### src/rtl/arm_pipe_pkg.sv
// ---------------------------------------------------------------------------
// arm_pipe_pkg
// Shared definitions for the 5-stage ARMv8 pipeline sequencing logic:
//   state_t  - hazard controller FSM states (RUN, MEM_WAIT)
//   FWD_*    - EX-stage operand forwarding mux selects
//   XZR      - register number of the zero register (never forwarded)
// ---------------------------------------------------------------------------
package arm_pipe_pkg;

   typedef enum logic {
      RUN      = 1'b0,
      MEM_WAIT = 1'b1
   } state_t;

   localparam logic [1:0] FWD_ID  = 2'b00;  // operand from ID_EX
   localparam logic [1:0] FWD_MEM = 2'b10;  // operand from EX_MEM
   localparam logic [1:0] FWD_WB  = 2'b01;  // operand from MEM_WB

   localparam logic [4:0] XZR = 5'd31;

endpackage

### src/rtl/fwd_unit.sv
// ---------------------------------------------------------------------------
// fwd_unit
// Combinational forwarding select for one EX-stage source operand.
// Ports:
//   i_src            source register of the EX instruction
//   i_mem_reg_write  MEM instruction writes a register
//   i_mem_rd         destination register of MEM instruction
//   i_wb_reg_write   WB instruction writes a register
//   i_wb_rd          destination register of WB instruction
//   o_sel            FWD_MEM / FWD_WB / FWD_ID
// ---------------------------------------------------------------------------
module fwd_unit
   import arm_pipe_pkg::*;
(
   input  logic [4:0] i_src,
   input  logic       i_mem_reg_write,
   input  logic [4:0] i_mem_rd,
   input  logic       i_wb_reg_write,
   input  logic [4:0] i_wb_rd,
   output logic [1:0] o_sel
);

   logic w_mem_hit;
   logic w_wb_hit;

   // XZR reads as zero, so a write to it must never be forwarded.
   assign w_mem_hit = i_mem_reg_write && (i_mem_rd != XZR) && (i_mem_rd == i_src);
   assign w_wb_hit  = i_wb_reg_write  && (i_wb_rd  != XZR) && (i_wb_rd  == i_src);

   // The younger result (EX_MEM) wins when both stages match.
   always_comb begin
      o_sel = FWD_ID;
      if (w_mem_hit) begin
         o_sel = FWD_MEM;
      end else if (w_wb_hit) begin
         o_sel = FWD_WB;
      end
   end

endmodule

### src/rtl/hazard_ctrl.sv
// ---------------------------------------------------------------------------
// hazard_ctrl
// Pipeline sequencing controller for the 5-stage ARMv8 core. Drives the
// write-enable / flush controls of PC, IF_ID, ID_EX, EX_MEM and MEM_WB,
// selects the EX-stage forwarding muxes, freezes the pipe on data-memory
// waits (with timeout fault) and counts stalled cycles.
// Ports:
//   clock, reset                  rising-edge clock, sync active-high reset
//   id_rn/id_rm, id_use_rn/rm     sources of the ID instruction
//   ex_rn/ex_rm, ex_mem_read,
//   ex_rd                         EX instruction sources / load / dest
//   mem_reg_write, mem_rd         MEM instruction writeback
//   wb_reg_write, wb_rd           WB instruction writeback
//   branch_taken                  MEM-stage branch resolved taken
//   dmem_req, dmem_ready          data memory handshake
//   *_write, *_flush              pipeline register controls
//   fwd_a, fwd_b                  forwarding selects for rn / rm
//   mem_fault                     one-cycle pulse on memory timeout
//   stall_cnt                     saturating count of pc_write=0 cycles
// ---------------------------------------------------------------------------
module hazard_ctrl
   import arm_pipe_pkg::*;
#(
   parameter int MEM_TIMEOUT = 15,
   parameter int CNT_W       = 16
)(
   input  logic             clock,
   input  logic             reset,
   input  logic [4:0]       id_rn,
   input  logic [4:0]       id_rm,
   input  logic             id_use_rn,
   input  logic             id_use_rm,
   input  logic [4:0]       ex_rn,
   input  logic [4:0]       ex_rm,
   input  logic             ex_mem_read,
   input  logic [4:0]       ex_rd,
   input  logic             mem_reg_write,
   input  logic [4:0]       mem_rd,
   input  logic             wb_reg_write,
   input  logic [4:0]       wb_rd,
   input  logic             branch_taken,
   input  logic             dmem_req,
   input  logic             dmem_ready,
   output logic             pc_write,
   output logic             if_id_write,
   output logic             if_id_flush,
   output logic             id_ex_write,
   output logic             id_ex_flush,
   output logic             ex_mem_write,
   output logic             ex_mem_flush,
   output logic             mem_wb_flush,
   output logic [1:0]       fwd_a,
   output logic [1:0]       fwd_b,
   output logic             mem_fault,
   output logic [CNT_W-1:0] stall_cnt
);

   state_t           r_state;
   logic [7:0]       r_wait_cnt;
   logic             r_mem_fault;
   logic [CNT_W-1:0] r_stall_cnt;

   logic [7:0]       w_cur_cnt;
   logic             w_wait;
   logic             w_timeout;
   logic             w_frozen;
   logic             w_load_use;
   logic [1:0]       w_fwd_a;
   logic [1:0]       w_fwd_b;

   function automatic logic [CNT_W-1:0] sat_inc(input logic [CNT_W-1:0] v);
      return (&v) ? v : v + 1'b1;
   endfunction

   fwd_unit u_fwd_a (
      .i_src           (ex_rn),
      .i_mem_reg_write (mem_reg_write),
      .i_mem_rd        (mem_rd),
      .i_wb_reg_write  (wb_reg_write),
      .i_wb_rd         (wb_rd),
      .o_sel           (w_fwd_a)
   );

   fwd_unit u_fwd_b (
      .i_src           (ex_rm),
      .i_mem_reg_write (mem_reg_write),
      .i_mem_rd        (mem_rd),
      .i_wb_reg_write  (wb_reg_write),
      .i_wb_rd         (wb_rd),
      .o_sel           (w_fwd_b)
   );

   // The wait counter only carries meaning while a wait is in progress;
   // the first not-ready cycle seen from RUN is wait cycle 0.
   assign w_cur_cnt = (r_state == MEM_WAIT) ? r_wait_cnt : 8'd0;

   assign w_wait    = !reset && dmem_req && !dmem_ready;
   // On the last permitted wait cycle the access is abandoned instead of
   // frozen: the pipe advances and the MEM instruction becomes a bubble.
   assign w_timeout = w_wait && (w_cur_cnt == 8'(MEM_TIMEOUT - 1));
   assign w_frozen  = w_wait && !w_timeout;

   assign w_load_use = ex_mem_read && (ex_rd != XZR) &&
                       ((id_use_rn && (id_rn == ex_rd)) ||
                        (id_use_rm && (id_rm == ex_rd)));

   // Priority: reset > memory freeze > branch squash > load-use stall.
   always_comb begin
      pc_write     = 1'b1;
      if_id_write  = 1'b1;
      id_ex_write  = 1'b1;
      ex_mem_write = 1'b1;
      if_id_flush  = 1'b0;
      id_ex_flush  = 1'b0;
      ex_mem_flush = 1'b0;
      mem_wb_flush = 1'b0;
      fwd_a        = w_fwd_a;
      fwd_b        = w_fwd_b;
      if (reset) begin
         pc_write     = 1'b0;
         if_id_write  = 1'b0;
         id_ex_write  = 1'b0;
         ex_mem_write = 1'b0;
         if_id_flush  = 1'b1;
         id_ex_flush  = 1'b1;
         ex_mem_flush = 1'b1;
         mem_wb_flush = 1'b1;
         fwd_a        = FWD_ID;
         fwd_b        = FWD_ID;
      end else if (w_frozen) begin
         pc_write     = 1'b0;
         if_id_write  = 1'b0;
         id_ex_write  = 1'b0;
         ex_mem_write = 1'b0;
         mem_wb_flush = 1'b1;
      end else begin
         mem_wb_flush = w_timeout;
         if (branch_taken) begin
            if_id_flush  = 1'b1;
            id_ex_flush  = 1'b1;
            ex_mem_flush = 1'b1;
         end else if (w_load_use) begin
            pc_write    = 1'b0;
            if_id_write = 1'b0;
            id_ex_flush = 1'b1;
         end
      end
   end

   always_ff @(posedge clock) begin
      if (reset) begin
         r_state     <= RUN;
         r_wait_cnt  <= 8'd0;
         r_mem_fault <= 1'b0;
         r_stall_cnt <= '0;
      end else begin
         r_mem_fault <= w_timeout;
         if (w_frozen) begin
            r_state    <= MEM_WAIT;
            r_wait_cnt <= w_cur_cnt + 8'd1;
         end else begin
            r_state    <= RUN;
            r_wait_cnt <= 8'd0;
         end
         if (!pc_write) begin
            r_stall_cnt <= sat_inc(r_stall_cnt);
         end
      end
   end

   assign mem_fault = r_mem_fault;
   assign stall_cnt = r_stall_cnt;

endmodule

### config.mk
export PLATFORM = ihp-sg13g2
export DESIGN_NAME = hazard_ctrl
export DESIGN_NICKNAME = d
export VERILOG_FILES = /design/src/rtl/arm_pipe_pkg.sv /design/src/rtl/fwd_unit.sv /design/src/rtl/hazard_ctrl.sv
export SDC_FILE = /design/constraint.sdc
export NUM_CORES = 1
export LEC_CHECK = 0
export BUFFER_PORTS_ARGS = -buffer_cell sg13g2_buf_4
export CAP_MARGIN = 40
export CORE_MARGIN = 20
export CORE_UTILIZATION = 52
export DETAILED_ROUTE_END_ITERATION = 10
export GPL_TIMING_DRIVEN = 1
export PLACE_DENSITY = 0.9
export RECOVER_POWER = 25
export SYNTH_ARGS = -nofsm -noshare
export SYNTH_HDL_FRONTEND = slang
export SYNTH_SLANG_ARGS = --single-unit
### constraint.sdc
create_clock -name clock -period 1.3 [get_ports clock]
set_input_delay 0.065 -clock clock [delete_from_list [all_inputs] [get_ports clock]]
set_output_delay 0.065 -clock clock [all_outputs]
set_load 0.01 [all_outputs]
==> implementation parameters, run 1 <==
Parameter                              Value

Global route
  GRT Resource Usage Total    roughly 7.7%
  Number of antenna violations at the first check in global routing    0
  Global-route wire length before repair    roughly 12 mm
  Gr ovfl total    0
  Vias in the first global route    around 1,900
  Maximum number of pins on one net before global-route repair    9

Min path
  Hold path startpoint    dmem_req
  Worst hold path depth    3
  Endpoint, Worst Hold    mem_fault
  Worst hold-check path type    primary input to flip-flop

Timing
  Pins over their fanout limit    0
  Achievable frequency    0.770 GHz
  Setup-violating endpoint count in the final report    0
  Relative slew slack    91.7%
  Final hold vios    0
  Post-route clock period utilization    99.9%
  Worst-Margin Slew    207 ps
  Clock period minus final worst setup slack    1300 ps
  Setup ws final    1.50 ps
  Slew Viols, Final    0
  Setup clock skew after layout    6.82 ps
  Setup repair after global routing missed its margin    yes

Worst setup path
  Category of the worst setup path capture point    flip-flop
  Reg-to-Reg End    stall_cnt[10]
  Maximum cell stage delay along the critical path    ~200 ps
  Max Fanout on Critical Path    5
  Setup crit start kind    flip-flop
  Kind of critical path    flip-flop to flip-flop
  CP arrival    1370 ps
  Reg-to-reg startpoint    r_wait_cnt[5]
  Worst Path Required    1370 ps
  Setup slack on the worst flop-to-flop path    2 ps
  Critical-path cell with the highest stage delay    sg13g2_dfrbpq_2
  Cell Chain, Critical Path    nor3_2 -> nand4_1 -> a21oi_1 -> o21ai_1 -> buf_8 -> buf_1 -> buf_1 -> nand4_1 -> mux2_1
  Number of cells on the worst reg-to-reg path    9

Floorplanning
  Initial core utilization    55.1%
  Area inside the core boundary    approximately 6000 um2
  Area of the die    14,400 um2
  Count of inserted tapcells    0
  Horizontal die dimension    120 um
  Die H    120 um
  Placement Rows    20
  Boundary pin count    74

Logic synthesis
  Number of storage elements in the synthesis netlist    26
  Average instance area after synthesis    approximately 15 um2
  Leading post-synthesis cells by instance count    sg13g2_dfrbpq_1, sg13g2_xor2_1, sg13g2_nor2_1
  Dominant register cell in the synthesized netlist    sg13g2_dfrbpq_1
  Dominant cell type by area after synthesis    sg13g2_dfrbpq_1
  Area share of the leading cell type in the synthesized netlist    38.4%
  Share of synthesized area occupied by flip-flops and latches    ~38%
  Largest cells by area after synthesis    sg13g2_dfrbpq_1, sg13g2_xor2_1, sg13g2_xnor2_1
  Syn Inst Count    215
  Number of synthesis warnings    1
  Post-synthesis cell type count    33
  Netlist area before placement    3320 um2

Placed design
  Dpl cell area    4710 um2
  Detailed placement HPWL    between 6 and 7 mm
  Global placement routability congestion    0.599
  Place WS    -63.7 ps
  IO Port Bufs    between 70 and 80

Final layout
  Nets    397
  Area growth from synthesis to final layout    49.1%
  N_diodes    0
  Share of post-route cells with drive strength above 1    25.6%
  Design Area, Final    4940 um2

Job
  Number of violations of the max-capacitance limit    0

Routing
  WL/cell    22.8 um
  Pre-Repair DR Iteration Count    4
  Via/cell ratio    around 5.3
  Vias post-DR    1,852
  Post-route DRC violation count    0
  Wire length reported by the detailed router    8.02 mm
  Number of antenna-violating nets in the routed design    0
  Number of violations reported at the end of detailed-routing iteration 0    103

Power and ir drop
  P_int    roughly 1.4 mW
  Maximum vdd drop    0.00269 V
  Clock network power share    19.0%
  Static Leakage    106 nW
  Power density cells    341 nW/um2
  Sequential cell fraction of total power    64.6%
  Net switching component of the power    slightly below 0.3 mW
  Part of the total power dissipated in combinational logic    between 10% and 20%
  Switching portion of total power    about 17%

Clock network
  Clock-pin slew reported for the worst setup and hold paths after clock tree synthesis    roughly 50 ps
  Clock tree from TritonCTS    built
  Clock buffer depth    2
  Clock sink count    26
  CTS Buf Count    5
  Insertion delay to the later sink of the worst-skew pair    190 ps
  H-tree levels    2
  CTS root buffer    sg13g2_buf_4

Status
  Run status    completed
[critical path: cells and delay by family (launching register included)]
family,cells,cell delay [ps]
AO/OA/AOI/OAI,2,220
buffers and inverters,3,270
flip-flops,1,200
multiplexers,1,170
AND/OR/NAND/NOR,3,310
[sequential cells by signal, summed over array words and instances, names as in the netlist]
name and count:
r_wait_cnt 8, stall_cnt 16, r_state 1, mem_fault 1
[power by group through the flow]
stage / logic, mW / registers (mW) / clock network, mW
final: 0.276 / 1.09 / 0.321
after CTS: 0.262 / 1.09 / 0.330
after detailed placement: 0.261 / 1.11 / 0
after floorplan: 0.110 / 1.11 / 0
after global placement: 0.253 / 1.11 / 0
after global routing: 0.295 / 1.09 / 0.354
[placed cells by master (no fill, tap or decap)]
master                instances
sg13g2_nand4_1               14
sg13g2_buf_2                  3
sg13g2_buf_1                 39
sg13g2_nand2_1                5
sg13g2_nor4_2                 1
sg13g2_nor2_1                20
sg13g2_xnor2_1               11
sg13g2_and2_1                 8
sg13g2_nor3_2                 3
sg13g2_and4_1                 2
sg13g2_dfrbpq_2               6
sg13g2_dlygate4sd2_1          7
sg13g2_nand2b_2               1
sg13g2_and4_2                 1
sg13g2_nor4_1                 5
sg13g2_inv_1                 15
sg13g2_nor3_1                 3
sg13g2_dfrbpq_1              20
sg13g2_a21oi_2                1
sg13g2_inv_8                  1
sg13g2_or4_1                  2
sg13g2_a221oi_1               1
sg13g2_mux2_1                 8
sg13g2_a21o_1                 6
sg13g2_nor2b_1               11
sg13g2_o21ai_1                5
sg13g2_a21oi_1                9
sg13g2_nand2b_1               2
sg13g2_buf_8                  4
sg13g2_tiehi                 26
sg13g2_a22oi_1                1
sg13g2_nor2_2                 1
sg13g2_buf_16                 1
sg13g2_xor2_1                26
sg13g2_or2_1                  1
sg13g2_nor2b_2                2
sg13g2_nand3b_1               1
sg13g2_nand3_1               14
sg13g2_buf_4                 65
[cell families after synthesis]
family                 count (synthesis)  share of synthesized area, %
AO/OA/AOI/OAI                         23                          7.33
XOR/XNOR                              37                          16.2
buffers and inverters                 23                          5.47
flip-flops                            26                          38.4
multiplexers                           8                          4.38
other                                  1                         0.219
AND/OR/NAND/NOR                       97                          28.0
[stage by stage]
stage                     util [%]  setup TNS (ps)  hold slack (ps)  cells  power [mW]
after global routing          82.1            -375              120    352        1.74
after floorplan                  -               0              144    240        1.22
after detailed placement      78.2           -63.8              291    332        1.37
after CTS                     80.8               0              105    347        1.68
final                         82.1               0              113    352        1.69
after global placement        78.2               0              291    332        1.36
[area by class of cell]
| class | count | area (um2) |
|---|---|---|
| flip-flops and latches | 26 | 1280 |
| tie cells | 26 | 189 |
| clock buffers | 5 | 72.6 |
| repair buffers | 114 | 1420 |
| multi-input cells | 165 | 1880 |
| clock inverters | 2 | 10.9 |
| inverters | 14 | 88.9 |
| fillers | 237 | 1080 |
[routing by layer]
metal,vias up,GRT usage [%],part of all wire [%],routed length (um)
Metal1,1009,-,-,-
Metal2,789,21.1,57,4540
Metal3,54,10.9,40,3210
Metal4,0,0,3.3,265
Metal5,-,0,0,0
[how the worst max path moves through the flow]
stage / startpoint / endpoint / slack [ps] / cells after the start
after global routing: r_wait_cnt[5] / stall_cnt[10] / -110 / 9
after CTS: stall_cnt[5] / stall_cnt[10] / 10 / 6
after detailed placement: ex_rd[0] / stall_cnt[5] / -60 / 9
after global placement: ex_rd[0] / stall_cnt[5] / 10 / 9
final: r_wait_cnt[5] / stall_cnt[10] / 2 / 9
after floorplan: stall_cnt[4] / stall_cnt[5] / 20 / 6
[repair_timing]
item                                    4_1_cts  5_1_grt
hold buffers                                  0        0
pin swaps                                     1        5
endpoints found under the setup margin        2       16
cloned                                        0        0
setup buffers                                 8        6
gates resized for setup                       3       16
Power figures use the tool's default switching activity.
==> run 2: changes to the inputs <==
- CORE_ASPECT_RATIO: default -> 0.75
- CORE_UTILIZATION: 52 -> 50
- PLACE_DENSITY: 0.9 -> default
- PLACE_DENSITY_LB_ADDON: default -> 0.15
==> run 2 against run 1 <==
- sequential cell count stayed put
- clock power barely moved
- combinational power down 6%
- register-to-register slack improved by 20 ps
- wire length rose by 2.4%
- via count grew 0.27%
- core utilization fell by 0.48 points
==> implementation parameters, run 2 (synthesized netlist as in run 1, its figures left out) <==
Parameter                              Value

Status
  Run status    completed

Routing
  Via/cell ratio    roughly 5.2
  Wire length reported by the detailed router    8.21 mm
  Number of violations reported at the end of detailed-routing iteration 0    between 90 and 100
  Pre-Repair DR Iteration Count    4
  Number of antenna-violating nets in the routed design    0
  Post-route DRC violation count    0
  Vias post-DR    1,857
  WL/cell    23.1 um

Power and ir drop
  Static Leakage    around 100 nW
  Maximum vdd drop    0.00235 V
  Power density cells    between 300 and 400 nW/um2

Worst setup path
  Cell Chain, Critical Path    and4_1 -> nand4_1 -> buf_2 -> nand2b_2 -> and4_2 -> nand3_1 -> mux2_1
  Critical-path cell with the highest stage delay    sg13g2_and4_1
  CP arrival    1350 ps
  Setup crit start kind    flip-flop
  Worst setup path end    stall_cnt[4]
  Worst Path Required    1380 ps
  Reg-to-Reg End    stall_cnt[4]
  Setup slack on the worst flop-to-flop path    30 ps
  Maximum cell stage delay along the critical path    210 ps
  Max Fanout on Critical Path    5
  Launch point of the worst path    stall_cnt[4]
  Number of cells on the worst reg-to-reg path    7
  Kind of critical path    flip-flop to flip-flop
  Category of the worst setup path capture point    flip-flop
  Reg-to-reg startpoint    stall_cnt[4]

Global route
  Gr ovfl total    0
  GRT Resource Usage Total    around 7.5%
  Global-route wire length before repair    12.4 mm
  Maximum number of pins on one net before global-route repair    9
  Number of antenna violations at the first check in global routing    0
  Vias in the first global route    1,875

Clock network
  Insertion delay to the later sink of the worst-skew pair    200 ps
  Clock tree from TritonCTS    built
  Clock buffer depth    2
  Clock sink count    26
  CTS root buffer    sg13g2_buf_4
  Clock-pin slew reported for the worst setup and hold paths after clock tree synthesis    roughly 40 ps
  H-tree levels    2
  Hold_buf cts    0
  CTS Buf Count    5

Final layout
  Most frequent standard cell in the layout excluding fill and tap cells    sg13g2_buf_4
  Most used cells in the layout excluding fill and tap cells    sg13g2_buf_4, sg13g2_buf_1, sg13g2_xor2_1, sg13g2_tiehi, sg13g2_dfrbpq_1
  Nets    401
  Design Area, Final    4910 um2
  Max reg flops    16
  Share of post-route cells with drive strength above 1    25.6%
  Area growth from synthesis to final layout    48.0%
  N_diodes    0
  Fill cell count    249
  Area taken by multi-input logic gates    1890 um2
  Number of standard cells in the layout, taps in and fillers out    356
  Total area of sequential cells    approximately 1300 um2

Floorplanning
  Area of the die    14,800 um2
  Area inside the core boundary    around 6000 um2
  Boundary pin count    74
  Die H    111 um
  Count of inserted tapcells    0
  Horizontal die dimension    134 um
  Initial core utilization    55.1%
  Placement Rows    17

Timing
  Setup-violating endpoint count in the final report    0
  Achievable frequency    about 0.79 GHz
  Worst-Margin Slew    about 220 ps
  Relative slew slack    91.4%
  Pins over their fanout limit    0
  Final hold vios    0
  Slew Viols, Final    0
  Setup ws final    26.4 ps
  Accumulated negative setup slack    0 ps
  Setup repair after global routing missed its margin    yes
  Clock period minus final worst setup slack    ~1300 ps
  Post-route clock period utilization    98.0%
  Setup clock skew after layout    6.47 ps

Placed design
  Inst Count DP    329
  Detailed placement HPWL    6.75 mm
  Global placement routability congestion    0.598
  Dpl cell area    around 4600 um2
  IO Port Bufs    73
  Place WS    -0.289 ps

Min path
  Worst hold-check path type    primary input to flip-flop

Job
  Number of violations of the max-capacitance limit    0
## run 2: cell types whose count changed in the layout (fill, tap and decap cells not counted), sizes merged
cell         change
buf              +5
dlygate4sd2      -1
## run 2: power by group
group	internal [mW]	total [mW]	switching, mW
Combinational	0.148	0.260	0.112
Sequential	1.09	1.09	0.00304
Clock	0.147	0.320	0.173
## run 2: what timing repair did
action,in CTS,in global routing
endpoints found under the setup margin,5,17
gates resized for setup,2,19
gates cloned,0,0
setup buffers,9,11
pin swaps,2,5
## run 2: how the worst min path moves through the flow
stage	from	end	slack [ps]	depth (start not counted)
floorplan	reset	r_state	140	1
global placement	mem_fault	mem_fault	290	1
detailed placement	mem_fault	mem_fault	300	1
CTS	dmem_req	mem_fault	90	3
global route	dmem_req	mem_fault	110	3
finish	dmem_req	mem_fault	120	3
## run 2: final cells by class
| type | count | area share (%) |
|---|---|---|
| Inverter | 14 | 1.59 |
| Multi-Input combinational cell | 165 | 38.5 |
| Clock inverter | 2 | 0.222 |
| Tie cell | 26 | 3.84 |
| Clock buffer | 5 | 1.48 |
| Timing Repair Buffer | 118 | 28.2 |
| Sequential cell | 26 | 26.1 |
## run 2: routing by layer
metal   GRT usage (%)  wire length, um
Metal3           11.5             3490
Metal4          0.158              217
Metal2           19.4             4510
Metal5              0                0
## run 2: critical path, delay by kind of cell, from the launching register on
kind | cells | cell delay [ps]
buf+inv | 1 | 130
simple gates | 5 | 680
flops | 1 | 200
mux | 1 | 160
## run 2: stage by stage
stage | hold WS [ps] | power, mW | utilization, %
after floorplan | 144 | 1.22 | -
after CTS | 93.6 | 1.67 | 79.7
after global routing | 115 | 1.74 | 81.6
final | 119 | 1.67 | 81.6
after detailed placement | 300 | 1.35 | 77.1
after global placement | 290 | 1.35 | 77.1
==> run 3: changes to the inputs <==
- clock period: 1.3 -> 1.5 ns (I/O delays scaled with it)
==> run 3 against run 2 <==
- sequential power shrank 13%
- sequential cell count is the same
- global-route usage shrank 0.55 points
- largest cell class unchanged
- sequential share of layout area grew 1.4 points
==> implementation parameters, run 3 (synthesized netlist as in run 1, its figures left out) <==
Parameter                              Value

Status
  Run status    completed

Clock network
  Clock tree from TritonCTS    built
  Hold_buf cts    0
  Clock buffer depth    2
  H-tree levels    2
  CTS root buffer    sg13g2_buf_4
  Clock sink count    26
  Insertion delay to the later sink of the worst-skew pair    ~190 ps
  CTS Buf Count    5
  Clock-pin slew reported for the worst setup and hold paths after clock tree synthesis    50 ps

Timing
  Setup ws final    around 120 ps
  Setup-violating endpoint count in the final report    0
  Achievable frequency    between 0.7 and 0.8 GHz
  Setup clock skew after layout    5.71 ps
  Final hold vios    0
  Setup repair after global routing missed its margin    no
  Accumulated negative setup slack    0 ps
  Slew Viols, Final    0
  Relative slew slack    between 80% and 90%
  Clock period minus final worst setup slack    1380 ps
  Post-route clock period utilization    92.3%
  Pins over their fanout limit    0
  Worst-Margin Slew    301 ps

Placed design
  Dpl cell area    4550 um2
  Detailed placement HPWL    6.38 mm
  IO Port Bufs    73
  Global placement routability congestion    0.599
  Place WS    126 ps

Final layout
  Fill cell count    275
  Most used cells in the layout excluding fill and tap cells    sg13g2_buf_4, sg13g2_xor2_1, sg13g2_dfrbpq_1, sg13g2_tiehi, sg13g2_nor2_1
  Total area of sequential cells    around 1300 um2
  Most frequent standard cell in the layout excluding fill and tap cells    sg13g2_buf_4
  Design Area, Final    4630 um2
  Share of post-route cells with drive strength above 1    23.0%
  Max reg flops    16
  Area growth from synthesis to final layout    39.7%
  N_diodes    0
  Area taken by multi-input logic gates    around 1900 um2
  Final design utilization    77.0%
  Nets    approximately 370

Floorplanning
  Placement Rows    17
  Initial core utilization    a little under three fifths
  Count of inserted tapcells    0
  Boundary pin count    74
  Horizontal die dimension    134 um
  Die H    111 um
  Area of the die    14,800 um2
  Area inside the core boundary    between 6000 and 7000 um2

Routing
  Number of violations reported at the end of detailed-routing iteration 0    59
  Pre-Repair DR Iteration Count    4
  Number of antenna-violating nets in the routed design    0
  Via/cell ratio    5.13
  Post-route DRC violation count    0
  WL/cell    roughly 23 um
  Wire length reported by the detailed router    7.40 mm
  Vias post-DR    approximately 1,700

Global route
  Number of antenna violations at the first check in global routing    0
  Gr ovfl total    0
  Global-route wire length before repair    11.4 mm
  Vias in the first global route    1,786
  GRT Resource Usage Total    6.98%
  Maximum number of pins on one net before global-route repair    9

Worst setup path
  Kind of critical path    flip-flop to flip-flop
  Setup slack on the worst flop-to-flop path    120 ps
  Max Fanout on Critical Path    5
  Category of the worst setup path capture point    flip-flop
  Worst Path Required    1580 ps
  Setup crit start kind    flip-flop
  CP arrival    around 1500 ps

Power and ir drop
  Static Leakage    116 nW
  Power density cells    311 nW/um2
  Maximum vdd drop    around 0.0019 V

Min path
  Worst hold-check path type    primary input to flip-flop

Job
  Number of violations of the max-capacitance limit    0
[run 3: changes by cell type in the layout (fill, tap and decap cells not counted), sizes merged]
cell / previous run / this run
dlygate4sd2: 6 / 9
buf: 117 / 84
[run 3: where the power goes]
part	switching, mW	internal (mW)
combinational	0.0905	0.120
sequential	0.00657	0.942
clock	0.154	0.128
total	0.251	1.19
[run 3: critical path, stage by stage (launching register included)]
cell and delay [ps]:
sg13g2_dfrbpq_1 220, sg13g2_and4_1 190, sg13g2_nand4_1 260, sg13g2_nand2b_2 210, sg13g2_and4_2 160, sg13g2_nand4_1 60
sg13g2_mux2_1 160
[run 3: path summary, 6_finish.rpt]
| check | to | cells past startpoint | start |
|---|---|---|---|
| worst max-delay path | stall_cnt[5] | 6 | stall_cnt[3] |
| worst min-delay path | mem_fault | 3 | dmem_req |
| worst max register to register | stall_cnt[5] | 6 | stall_cnt[3] |
| worst min register to register | stall_cnt[6] | 2 | stall_cnt[6] |
[run 3: final cells by class]
type,count,area share [%]
multi-input cells,165,40.3
repair buffers,88,24.7
clock buffers,5,1.57
inverters,14,1.65
flip-flops and latches,26,27.5
tie cells,26,4.07
clock inverters,2,0.235
[run 3: repair_timing]
| item | CTS | global route |
|---|---|---|
| setup buffers | 0 | 2 |
| cloned | 0 | 0 |
| resized for setup | 1 | 2 |
| pin swaps | 0 | 2 |
| endpoints found under the setup margin | 2 | 3 |
[run 3: stage by stage]
step                      cells  hold slack (ps)  power [mW]
after global placement      317              293        1.17
after CTS                   324              102        1.45
after detailed placement    317              305        1.17
after global routing        326              109        1.49
final                       326              113        1.44
after floorplan             240              154        1.06
[run 3: layer usage]
metal   routed length (um)  vias up  share of wire, %  GRT usage, %
Metal3                3360       25                45          11.6
Metal4                 103        0               1.4        0.0632
Metal5                   0        -                 0             0
Metal1                   -      951                 -             -
Metal2                3930      695                53          16.8
